**config.mk**
```make
export PLATFORM = ihp-sg13g2
export DESIGN_NAME = ex_lsu_skid_reg
export DESIGN_NICKNAME = d
export VERILOG_FILES = /design/src/rtl/ex_lsu_skid_reg.sv
export SDC_FILE = /design/constraint.sdc
export NUM_CORES = 1
export LEC_CHECK = 0
export BUFFER_PORTS_ARGS = -buffer_cell sg13g2_buf_2
export CELL_PAD_IN_SITES_DETAIL_PLACEMENT = 1
export CELL_PAD_IN_SITES_GLOBAL_PLACEMENT = 1
export CORE_ASPECT_RATIO = 1.5
export CORE_MARGIN = 20
export CORE_UTILIZATION = 41
export CTS_CLUSTER_SIZE = 5
export DETAILED_ROUTE_END_ITERATION = 8
export PLACE_DENSITY = 0.78
export SLEW_MARGIN = 20
export SYNTH_ARGS = -nofsm -noshare
export SYNTH_HDL_FRONTEND = slang
export SYNTH_SLANG_ARGS = --single-unit
```
**constraint.sdc**
```tcl
create_clock -name clk -period 7.2 [get_ports clk]
set_clock_uncertainty 0.1 [all_clocks]
set_input_delay 0.36 -clock clk [delete_from_list [all_inputs] [get_ports clk]]
set_output_delay 0.36 -clock clk [all_outputs]
set_load 0.1 [all_outputs]
```
**src/rtl/ex_lsu_skid_reg.sv**
```systemverilog
// EX->LSU pipeline boundary: 2-entry skid buffer (head H, skid S) with youngest-first
// register forwarding. Optional stall counter enabled by EX_LSU_STALL_CNT_EN.
module ex_lsu_skid_reg #(
  parameter int DATA_W = 128,
  parameter int CTRL_W = 32,
  parameter int XLEN   = 32
) (
  input  logic              clk,
  input  logic              rst,
  input  logic              in_valid,
  output logic              in_ready,
  input  logic [DATA_W-1:0] in_data,
  input  logic [CTRL_W-1:0] in_ctrl,
  input  logic              in_rf_we,
  input  logic [4:0]        in_rf_waddr,
  input  logic [XLEN-1:0]   in_fwd_val,
  output logic              out_valid,
  input  logic              out_ready,
  output logic [DATA_W-1:0] out_data,
  output logic [CTRL_W-1:0] out_ctrl,
  input  logic              flush,
  input  logic [4:0]        fwd_raddr1,
  input  logic [4:0]        fwd_raddr2,
  output logic              fwd_hit1,
  output logic              fwd_hit2,
  output logic [XLEN-1:0]   fwd_data1,
  output logic [XLEN-1:0]   fwd_data2
`ifdef EX_LSU_STALL_CNT_EN
  ,
  output logic [31:0]       stall_cycles
`endif
);

  logic              h_vld_q, h_vld_d, s_vld_q, s_vld_d;
  logic [DATA_W-1:0] h_data_q, h_data_d, s_data_q, s_data_d;
  logic [CTRL_W-1:0] h_ctrl_q, h_ctrl_d, s_ctrl_q, s_ctrl_d;
  logic              h_we_q, h_we_d, s_we_q, s_we_d;
  logic [4:0]        h_waddr_q, h_waddr_d, s_waddr_q, s_waddr_d;
  logic [XLEN-1:0]   h_fwd_q, h_fwd_d, s_fwd_q, s_fwd_d;
  logic              accept, pop;

  // in_ready comes straight from a flop so LSU stalls never reach EXU combinationally
  assign in_ready  = ~s_vld_q;
  assign out_valid = h_vld_q;
  assign out_data  = h_data_q;
  assign out_ctrl  = h_ctrl_q;
  assign accept    = in_valid & in_ready;
  assign pop       = h_vld_q & out_ready;

  always_comb begin
    h_vld_d   = h_vld_q;
    h_data_d  = h_data_q;
    h_ctrl_d  = h_ctrl_q;
    h_we_d    = h_we_q;
    h_waddr_d = h_waddr_q;
    h_fwd_d   = h_fwd_q;
    s_vld_d   = s_vld_q;
    s_data_d  = s_data_q;
    s_ctrl_d  = s_ctrl_q;
    s_we_d    = s_we_q;
    s_waddr_d = s_waddr_q;
    s_fwd_d   = s_fwd_q;
    if (flush) begin
      h_vld_d = 1'b0;
      s_vld_d = 1'b0;
    end else if (!h_vld_q || pop) begin
      if (s_vld_q) begin
        h_vld_d   = 1'b1;
        h_data_d  = s_data_q;
        h_ctrl_d  = s_ctrl_q;
        h_we_d    = s_we_q;
        h_waddr_d = s_waddr_q;
        h_fwd_d   = s_fwd_q;
        s_vld_d   = 1'b0;
      end else if (accept) begin
        h_vld_d   = 1'b1;
        h_data_d  = in_data;
        h_ctrl_d  = in_ctrl;
        h_we_d    = in_rf_we;
        h_waddr_d = in_rf_waddr;
        h_fwd_d   = in_fwd_val;
      end else begin
        h_vld_d = 1'b0;
      end
    end else if (accept) begin
      s_vld_d   = 1'b1;
      s_data_d  = in_data;
      s_ctrl_d  = in_ctrl;
      s_we_d    = in_rf_we;
      s_waddr_d = in_rf_waddr;
      s_fwd_d   = in_fwd_val;
    end
  end

  always_ff @(posedge clk or posedge rst) begin
    if (rst) begin
      h_vld_q   <= 1'b0;
      h_data_q  <= '0;
      h_ctrl_q  <= '0;
      h_we_q    <= 1'b0;
      h_waddr_q <= '0;
      h_fwd_q   <= '0;
      s_vld_q   <= 1'b0;
      s_data_q  <= '0;
      s_ctrl_q  <= '0;
      s_we_q    <= 1'b0;
      s_waddr_q <= '0;
      s_fwd_q   <= '0;
    end else begin
      h_vld_q   <= h_vld_d;
      h_data_q  <= h_data_d;
      h_ctrl_q  <= h_ctrl_d;
      h_we_q    <= h_we_d;
      h_waddr_q <= h_waddr_d;
      h_fwd_q   <= h_fwd_d;
      s_vld_q   <= s_vld_d;
      s_data_q  <= s_data_d;
      s_ctrl_q  <= s_ctrl_d;
      s_we_q    <= s_we_d;
      s_waddr_q <= s_waddr_d;
      s_fwd_q   <= s_fwd_d;
    end
  end

  logic h_m1, s_m1, h_m2, s_m2;

  // S is younger than H, so an S match shadows an H match
  always_comb begin
    h_m1 = h_vld_q & h_we_q & (h_waddr_q == fwd_raddr1) & (fwd_raddr1 != 5'd0);
    s_m1 = s_vld_q & s_we_q & (s_waddr_q == fwd_raddr1) & (fwd_raddr1 != 5'd0);
    h_m2 = h_vld_q & h_we_q & (h_waddr_q == fwd_raddr2) & (fwd_raddr2 != 5'd0);
    s_m2 = s_vld_q & s_we_q & (s_waddr_q == fwd_raddr2) & (fwd_raddr2 != 5'd0);
    fwd_hit1  = h_m1 | s_m1;
    fwd_hit2  = h_m2 | s_m2;
    fwd_data1 = s_m1 ? s_fwd_q : (h_m1 ? h_fwd_q : '0);
    fwd_data2 = s_m2 ? s_fwd_q : (h_m2 ? h_fwd_q : '0);
  end

`ifdef EX_LSU_STALL_CNT_EN
  logic [31:0] stall_q, stall_d;

  always_comb begin
    stall_d = stall_q;
    if (h_vld_q && !out_ready) stall_d = stall_q + 32'd1;
  end

  always_ff @(posedge clk or posedge rst) begin
    if (rst) stall_q <= '0;
    else     stall_q <= stall_d;
  end

  assign stall_cycles = stall_q;
`endif

endmodule

```
; ---- Word-level counts from Yosys, hierarchy flattened
; Cells that the tools add are included.
[op_classes]
eq_ne = 4
mux = 21
bitwise_logic = 17
reduce_logical = 9
[ops]
columns = operator, n
row1 = $mux W128, 2
row2 = $mux W32, 8
row3 = $eq A5 B5 Y1, 4
row4 = $and A1 B1 Y1, 12
row5 = $mux W5, 2
row6 = $reduce_bool A5 Y1, 2
row7 = $mux W1, 9
row8 = $reduce_and A3 Y1, 2
row9 = $reduce_bool A2 Y1, 2
row10 = $not A1 Y1, 3
row11 = $reduce_bool A3 Y1, 1
row12 = $or A1 B1 Y1, 2
row13 = $logic_not A1 Y1, 1
row14 = $logic_or A1 B1 Y1, 1
[totals]
regBits = 398
inputBits = 213
out_inout_bits = 228
elab_cells = 63

; ---- Longest topological paths before layout
; Gate-level depths: netlist of run 1.
[depth]
depth_word = 6
mapped_depth = 8
depth_no_buf = 4

; ---- Worst setup path before layout of run 1
; Ideal clock, no wire load.
[synth_path]
path_kind = reg2out
startpoint = reg h_vld_q, in the netlist out_valid
endpoint = out fwd_data1[23]
arrival_ns = 1.515
required_ns = 6.740
path_slack_ns = 5.225
path_stages_with_launch = 8
n_path_buf = 3
path_cell_list = dfrbpq_1 > buf_4 > nand2_1 > nor2_1 > buf_2 > buf_4 > and4_1 > mux2_1
[synth_between]
elab_chain_cells = 5
[synth_rtl]
columns = item, line_no
row1 = start: declaration, 34  ; logic h_vld_q, h_vld_d, s_vld_q, s_vld_d;
row2 = start signal: assignment, 110  ; h_vld_q <= h_vld_d;
row3 = $and A1 B1 Y1 (3 in a row), 129  ; h_m1 = h_vld_q & h_we_q & (h_waddr_q == fwd_raddr1) & (fwd_raddr1 != 5'd0);
row4 = $mux W32 (2 in a row), 135  ; fwd_data1 = s_m1 ? s_fwd_q : (h_m1 ? h_fwd_q : '0);
row5 = end: declaration, 26  ; output logic [XLEN-1:0] fwd_data1,
; No other way between the ends.

; ---- Worst setup path after layout of run 1
[layout_path]
startpoint = reg s_waddr_q[0]
endpoint = out fwd_data1[5]
[layout_between]
elab_chain_cells = 4
[layout_rtl]
columns = item, line_no
row1 = start: declaration, 38  ; logic [4:0] h_waddr_q, h_waddr_d, s_waddr_q, s_waddr_d;
row2 = start signal: assignment, 120  ; s_waddr_q <= s_waddr_d;
row3 = $eq A5 B5 Y1, 130  ; s_m1 = s_vld_q & s_we_q & (s_waddr_q == fwd_raddr1) & (fwd_raddr1 != 5'd0);
row4 = $and A1 B1 Y1 (2 in a row), 130
row5 = $mux W32, 135
; No other way between the ends.

==> results of run 1 <==
-- layer usage --
layer	vias to the layer above	wire length, um	GRT usage
Metal1	7626	-	-
Metal2	7280	46600	0.250
Metal3	192	39800	0.162
Metal4	0	1120	0.000768
Metal5	-	0	0
-- power by group --
| part | internal, mW | switching, mW |
|---|---|---|
| clock | 1.95 | 0.796 |
| sequential | 3.53 | 0.201 |
| combinational | 0.333 | 0.804 |
| total | 5.82 | 1.80 |
-- synth_stat cells --
| cell | n |
|---|---|
| sg13g2_a21oi_1 | 395 |
| sg13g2_a221oi_1 | 2 |
| sg13g2_and2_1 | 198 |
| sg13g2_and4_1 | 62 |
| sg13g2_buf_1 | 16 |
| sg13g2_buf_16 | 27 |
| sg13g2_buf_2 | 35 |
| sg13g2_buf_4 | 36 |
| sg13g2_buf_8 | 38 |
| sg13g2_dfrbpq_1 | 398 |
| sg13g2_inv_1 | 5 |
| sg13g2_mux2_1 | 259 |
| sg13g2_mux2_2 | 3 |
| sg13g2_nand2_1 | 7 |
| sg13g2_nand2_2 | 1 |
| sg13g2_nand2b_1 | 1 |
| sg13g2_nand3_1 | 5 |
| sg13g2_nand4_1 | 2 |
| sg13g2_nor2_1 | 202 |
| sg13g2_nor2_2 | 1 |
| sg13g2_nor2b_1 | 2 |
| sg13g2_nor3_1 | 2 |
| sg13g2_nor4_1 | 3 |
| sg13g2_nor4_2 | 4 |
| sg13g2_or2_1 | 2 |
| sg13g2_or4_1 | 1 |
| sg13g2_or4_2 | 1 |
| sg13g2_xnor2_1 | 6 |
| sg13g2_xor2_1 | 14 |
-- layout by cell type (no fill, tap or decap), types with 14 or more instances in the layout --
master / count
sg13g2_dfrbpq_1: 398
sg13g2_and4_1: 62
sg13g2_nor2_1: 202
sg13g2_and2_1: 198
sg13g2_mux2_1: 259
sg13g2_buf_1: 260
sg13g2_a21oi_1: 395
sg13g2_buf_2: 440
sg13g2_xor2_1: 14
sg13g2_buf_16: 97
-- state kept, by name (all words and copies together), names as in the netlist --
register   count
out_data     128
s_data_q     128
h_fwd_q       32
out_ctrl      32
s_ctrl_q      32
s_fwd_q       32
h_waddr_q      5
s_waddr_q      5
h_we_q         1
out_valid      1
s_vld_q        1
s_we_q         1
-- worst paths after layout --
check	slack, ps	endpoint	depth (start not counted)
worst min register to register	200	out_ctrl[13]	2
min in group asynchronous	210	out_data[91]	2
max in group asynchronous	5030	out_data[28]	9
worst min-delay path	140	s_data_q[5]	2
worst max register to register	4890	s_data_q[80]	8
worst max-delay path	4390	fwd_data1[5]	8
-- final cells by class --
class,count,area (um^2),share of cell area
clock buffers,97,4400,0.102
clock inverters,1,7.26,0.000169
inverters,5,29.0,0.000675
multi-input cells,1173,13200,0.306
flip-flops and latches,398,19500,0.453
repair buffers,701,5890,0.137
-- worst max-delay path, stage by stage (launching register included) --
cell and delay, ps:
sg13g2_dfrbpq_1 220, sg13g2_xor2_1 130, sg13g2_nor4_2 150, sg13g2_nand4_1 470, sg13g2_buf_1 270, sg13g2_buf_1 180
sg13g2_buf_1 210, sg13g2_mux2_1 180, sg13g2_buf_2 220
-- metrics by stage --
step,hold WS (ps),area [um^2],utilization,std cells
after detailed placement,195,38600,0.446,2276
after CTS,40.1,43000,0.497,2374
final,137,43000,0.497,2375
after floorplan,188,35800,-,1728
after global placement,192,38600,0.446,2276
after global routing,37.3,43000,0.497,2375
-- cell families after synthesis --
logic type,Yosys count,share of synthesized area
XOR/XNOR,20,0.00811
buffers and inverters,157,0.0868
AO/OA/AOI/OAI,397,0.101
AND/OR/NAND/NOR,494,0.126
multiplexers,262,0.133
flip-flops,398,0.545
==> results_tabular.tex, run 1 <==
\begin{tabular}{lr}
\hline
Metric & Value \\
\hline
\multicolumn{2}{l}{\textbf{Run status}} \\
Run status & finished with violations \\
Violations in the final reports & max-fanout violations \\
\multicolumn{2}{l}{\textbf{Logic synthesis}} \\
Top post-synthesis cells by area & sg13g2\_dfrbpq\_1 54\%, sg13g2\_mux2\_1 13\%, sg13g2\_a21oi\_1 10\% \\
\#FFs+latches synth & 398 \\
Count of different cell masters after synthesis & 29 \\
Synth Instances & 1728 \\
Avg Synthesized Cell Area & 20.7 um\^{}2 \\
Mapped cell area & 35800 um\^{}2 \\
Mapped Nets & 1941 \\
Sequential cell area fraction in the yosys report & 0.545 \\
Warnings, synthesis & 1 \\
Yosys top cell by area & sg13g2\_dfrbpq\_1 \\
Fraction of synthesized cell area taken by the top area cell type & 0.545 \\
\multicolumn{2}{l}{\textbf{Clock tree}} \\
Root Buffer & sg13g2\_buf\_16 \\
Number of buffers inserted by post-CTS setup repair & 0 \\
Clock sinks & 398 \\
CTS tree & done \\
Deepest clock path buffer count & 3 \\
Level count of the clock H-tree & 4 \\
Worst-path clk slew & 20 ps \\
Clock latency on the worst-skew pair & 320 ps \\
Hold bufs inserted after CTS & 0 \\
Number of gates resized after CTS & 0 \\
Inserted Clock Buffers & 97 \\
\multicolumn{2}{l}{\textbf{Power and ir drop}} \\
Final Power & 7.62 mW \\
Power per cell area & 177 nW/um\^{}2 \\
Leakage dissipation & 2850 nW \\
Peak supply drop & 0.00234 V \\
\multicolumn{2}{l}{\textbf{Global routing}} \\
Global-route wire length before repair & 132 mm \\
GRT Resource Usage Total & 0.101 \\
Maximum number of pins on one net before global-route repair & 17 \\
Antenna violations before repair & 0 \\
Global route overflow & 0 \\
Number of global-route vias before repair & 16800 \\
\multicolumn{2}{l}{\textbf{Critical path}} \\
Type of origin of the critical path & register \\
Req. time, crit path & 6740 ps \\
Element type at the critical path end & primary output \\
Peak fanout along the critical path & 8 \\
Critical Path AT & 2350 ps \\
Worst setup path category & register to primary output \\
Source of the worst register-to-register timing path & s\_vld\_q \\
Worst setup path start & s\_waddr\_q[0] \\
\multicolumn{2}{l}{\textbf{Detailed routing}} \\
Wire length reported by the detailed router & 87.5 mm \\
Vias per inst & 6.36 \\
Detail-routed net length per standard cell & 36.8 um \\
DRC viols & 0 \\
Overall via count from detail\_route & 15100 \\
Number of antenna-violating nets in the routed design & 0 \\
DRT Pass-1 Iters & 5 \\
Iteration-0 DRC count of the detailed router & 774 \\
\multicolumn{2}{l}{\textbf{Layout}} \\
Antenna diode count & 0 \\
Post-layout nets & 2589 \\
Fraction of final layout cells sized beyond drive strength 1 & 0.231 \\
Area overhead of the layout relative to synthesis & 20.2\% \\
Fillers & 5488 \\
\multicolumn{2}{l}{\textbf{Hold path}} \\
Class of the tightest hold or removal check & input pin to register \\
Hold wc startpoint & in\_data[5] \\
\multicolumn{2}{l}{\textbf{STA}} \\
Final Setup Violations & 0 \\
Worst-case headroom to the max-slew limit & 0.795 \\
Number of failing hold endpoints at the final stage & 0 \\
Final critical-path setup slack & 4390 ps \\
Slew at the pin closest to its max-slew limit & 513 ps \\
Final worst path period need & 2810 ps \\
Number of slew-limit violations in the final report & 0 \\
Peak Freq & 356 MHz \\
Setup TNS after final layout & 0 ps \\
RSZ-0062 raised after global routing & no \\
Number of max-fanout violations in the final report & 1 \\
Period utilisation layout & 0.390 \\
\multicolumn{2}{l}{\textbf{Placement}} \\
Quantity of I/O buffers inserted on ports & 440 \\
Pre-CTS setup slack & 4540 ps \\
GPL Wtd Cong & 0.622 \\
Half-perimeter wire length after placement & 70.0 mm \\
\multicolumn{2}{l}{\textbf{Floorplanning}} \\
Number of tap cells added at floorplan & 0 \\
Die Span Y & 402 um \\
Floorplan die width & 281 um \\
Standard-cell row count & 95 \\
Number of top-level design ports & 441 \\
Core ar. & 86500 um\^{}2 \\
Die ar. & 113000 um\^{}2 \\
Starting Density & 0.414 \\
\multicolumn{2}{l}{\textbf{Flow run}} \\
MaxCap Viol Count & 0 \\
\hline
\end{tabular}
Power figures use the tool's default switching activity.
==> inputs of run 2 (changes only) <==
--- a/config.mk
+++ b/config.mk
@@ -10,10 +10,10 @@
 export CELL_PAD_IN_SITES_GLOBAL_PLACEMENT = 1
 export CORE_ASPECT_RATIO = 1.5
 export CORE_MARGIN = 20
-export CORE_UTILIZATION = 41
+export CORE_UTILIZATION = 45
 export CTS_CLUSTER_SIZE = 5
 export DETAILED_ROUTE_END_ITERATION = 8
-export PLACE_DENSITY = 0.78
+export PLACE_DENSITY = 0.81
 export SLEW_MARGIN = 20
 export SYNTH_ARGS = -nofsm -noshare
 export SYNTH_HDL_FRONTEND = slang
==> constraint.sdc (replaced) <==
create_clock -name clk -period 2.65 [get_ports clk]
set_clock_uncertainty 0.1 [all_clocks]
set_input_delay 0.1325 -clock clk [delete_from_list [all_inputs] [get_ports clk]]
set_output_delay 0.1325 -clock clk [all_outputs]
set_load 0.1 [all_outputs]
==> run 2 against run 1 <==
The run still ends with max-fanout violations unresolved. Setup slack got worse by 4100 ps. Non-clock buffer count increased by 217. Count of clock-buffer cells in the layout did not move. Critical path depth down 1. Sequential power rose to 2.7 times the previous value. Flip-flop and latch count unchanged. Wire length rose by 21%. Die area down 7.8%. Largest cell class unchanged. Largest power group unchanged.
==> results_tabular.tex, run 2 (synthesis gave the netlist of run 1 again) <==
\begin{tabular}{lr}
\hline
Metric & Value \\
\hline
\multicolumn{2}{l}{\textbf{Floorplanning}} \\
Number of tap cells added at floorplan & 0 (unchanged) \\
Number of top-level design ports & 441 (unchanged) \\
Starting Density & 0.457 (was 0.414) \\
Floorplan die width & 270 um (was 281 um) \\
Core ar. & 78200 um\^{}2 (was 86500 um\^{}2) \\
Die ar. & 104000 um\^{}2 (was 113000 um\^{}2) \\
Standard-cell row count & 90 (was 95) \\
Die Span Y & 385 um (was 402 um) \\
\multicolumn{2}{l}{\textbf{Detailed routing}} \\
Wire length reported by the detailed router & 106 mm (was 87.5 mm) \\
Number of antenna-violating nets in the routed design & 0 (unchanged) \\
Detail-routed net length per standard cell & 40.7 um (was 36.8 um) \\
Vias per inst & 6.68 (was 6.36) \\
DRC viols & 0 (unchanged) \\
DRT Pass-1 Iters & 4 (was 5) \\
Iteration-0 DRC count of the detailed router & 1239 (was 774) \\
Overall via count from detail\_route & 17300 (was 15100) \\
\multicolumn{2}{l}{\textbf{STA}} \\
Number of max-fanout violations in the final report & 1 (unchanged) \\
RSZ-0062 raised after global routing & no (unchanged) \\
Final critical-path setup slack & 275 ps (was 4390 ps) \\
Number of failing hold endpoints at the final stage & 0 (unchanged) \\
Period utilisation layout & 0.896 \\
Worst-case headroom to the max-slew limit & 0.741 (was 0.795) \\
Final worst path period need & 2380 ps \\
Number of slew-limit violations in the final report & 0 (unchanged) \\
Slew at the pin closest to its max-slew limit & 649 ps (was 513 ps) \\
Setup TNS after final layout & 0 ps (unchanged) \\
Final Setup Violations & 0 (unchanged) \\
Peak Freq & 421 MHz \\
\multicolumn{2}{l}{\textbf{Clock tree}} \\
Clock sinks & 398 (unchanged) \\
Clock latency on the worst-skew pair & 320 ps (about the same) \\
CTS tree & done (unchanged) \\
Level count of the clock H-tree & 4 (unchanged) \\
Root Buffer & sg13g2\_buf\_16 (unchanged) \\
Number of buffers inserted by post-CTS setup repair & 0 (unchanged) \\
Worst-path clk slew & 20 ps (about the same) \\
Deepest clock path buffer count & 3 (unchanged) \\
Inserted Clock Buffers & 97 (unchanged) \\
\multicolumn{2}{l}{\textbf{Layout}} \\
Most frequent cells in the layout & 458 x sg13g2\_buf\_2, 398 x sg13g2\_dfrbpq\_1, 395 x sg13g2\_a21oi\_1 (was 440 x sg13g2\_buf\_2, 398 x sg13g2\_dfrbpq\_1, 395 x sg13g2\_a21oi\_1) \\
Fraction of final layout cells sized beyond drive strength 1 & 0.220 (was 0.231) \\
Area overhead of the layout relative to synthesis & 30.0\% (was 20.2\%) \\
Post-layout nets & 2806 (was 2589) \\
Most common library cell in the layout ignoring fill and taps & sg13g2\_buf\_2 (unchanged) \\
\multicolumn{2}{l}{\textbf{Placement}} \\
Pre-CTS setup slack & 612 ps (was 4540 ps) \\
GPL Wtd Cong & 0.634 (was 0.622) \\
Half-perimeter wire length after placement & 70.7 mm (was 70.0 mm) \\
Quantity of I/O buffers inserted on ports & 440 (unchanged) \\
\multicolumn{2}{l}{\textbf{Critical path}} \\
Peak fanout along the critical path & 8 (unchanged) \\
Req. time, crit path & 2420 ps (was 6740 ps) \\
Element type at the critical path end & primary output (unchanged) \\
Type of origin of the critical path & register (unchanged) \\
Worst setup path category & register to primary output (unchanged) \\
Critical Path AT & 2140 ps (was 2350 ps) \\
\multicolumn{2}{l}{\textbf{Global routing}} \\
Global route overflow & 0 (unchanged) \\
Global-route wire length before repair & 153 mm (was 132 mm) \\
Antenna violations before repair & 0 (unchanged) \\
Number of global-route vias before repair & 18100 (was 16800) \\
GRT Resource Usage Total & 0.130 (was 0.101) \\
Maximum number of pins on one net before global-route repair & 17 (unchanged) \\
\multicolumn{2}{l}{\textbf{Run status}} \\
Violations in the final reports & max-fanout violations (unchanged) \\
Run status & finished with violations (unchanged) \\
\multicolumn{2}{l}{\textbf{Power and ir drop}} \\
Leakage dissipation & 2150 nW (was 2850 nW) \\
Peak supply drop & 0.00918 V (was 0.00234 V) \\
Power per cell area & 456 nW/um\^{}2 (was 177 nW/um\^{}2) \\
\multicolumn{2}{l}{\textbf{Flow run}} \\
MaxCap Viol Count & 0 (unchanged) \\
\multicolumn{2}{l}{\textbf{Hold path}} \\
Class of the tightest hold or removal check & input pin to async pin (was input pin to register) \\
\hline
\end{tabular}
==> run 2: cell count changes in the layout (fill, tap and decap cells not counted) <==
cell,delta
sg13g2_inv_4,+1
sg13g2_buf_1,-6
sg13g2_antennanp,+1
sg13g2_buf_8,+4
sg13g2_dlygate4sd3_1,+201
sg13g2_inv_2,-1
sg13g2_buf_2,+18
==> run 2: final timing paths <==
kind / start / endpoint / slack [ps] / cells past startpoint
min: rst / out_ctrl[24] / 150 / 3
min reg2reg: out_ctrl[11] / out_ctrl[11] / 200 / 2
max reg2reg: s_vld_q / out_data[77] / 560 / 8
max: h_waddr_q[1] / fwd_data1[3] / 270 / 7
max in group asynchronous: rst / out_data[40] / 1510 / 6
min in group clk: out_ctrl[11] / out_ctrl[11] / 200 / 2
==> run 2: repair_timing <==
item,4_1_cts,5_1_grt
hold endpoints to repair,396,0
gates resized for setup,0,0
hold buffers,202,0
==> run 2: critical path, cell delays in order, from the launching register on <==
cell and delay, ps:
sg13g2_dfrbpq_1 230, sg13g2_or2_1 140, sg13g2_a221oi_1 420, sg13g2_buf_1 260
sg13g2_buf_1 220, sg13g2_and4_1 230, sg13g2_mux2_1 110, sg13g2_buf_2 210
==> run 2: area by class of cell <==
| class | count | area (um^2) |
|---|---|---|
| Fill cell | 4633 | 31700 |
| Antenna cell | 1 | 5.44 |
| Clock inverter | 1 | 7.26 |
| Timing Repair Buffer | 918 | 9390 |
| Clock buffer | 97 | 4400 |
| Inverter | 5 | 32.7 |
| Sequential cell | 398 | 19500 |
| Multi-Input combinational cell | 1173 | 13200 |
==> run 2: through the flow <==
step / utilization / instance area (um^2) / hold WS (ps) / total power [mW] / cells
floorplan: - / 35800 / 85.2 / 12.5 / 1728
global placement: 0.496 / 38800 / 176 / 13.2 / 2292
finish: 0.595 / 46500 / 150 / 21.2 / 2593
detailed placement: 0.496 / 38800 / 185 / 13.3 / 2292
CTS: 0.595 / 46500 / 62.0 / 21.0 / 2592
global route: 0.595 / 46500 / 102 / 21.7 / 2592
==> run 2: routing by layer <==
layer   vias up  part of all wire  routed length, um  GRT usage
Metal5        -           0.00050                 53          0
Metal4        5             0.033               3460    0.00478
Metal3      535              0.43              45900      0.196
Metal2     8720              0.53              56300      0.333
Metal1     8061                 -                  -          -
==> run 2: where the power goes <==
group | internal [mW] | switching (mW)
sequential | 9.60 | 0.620
clock | 5.30 | 2.27
combinational | 1.07 | 2.34
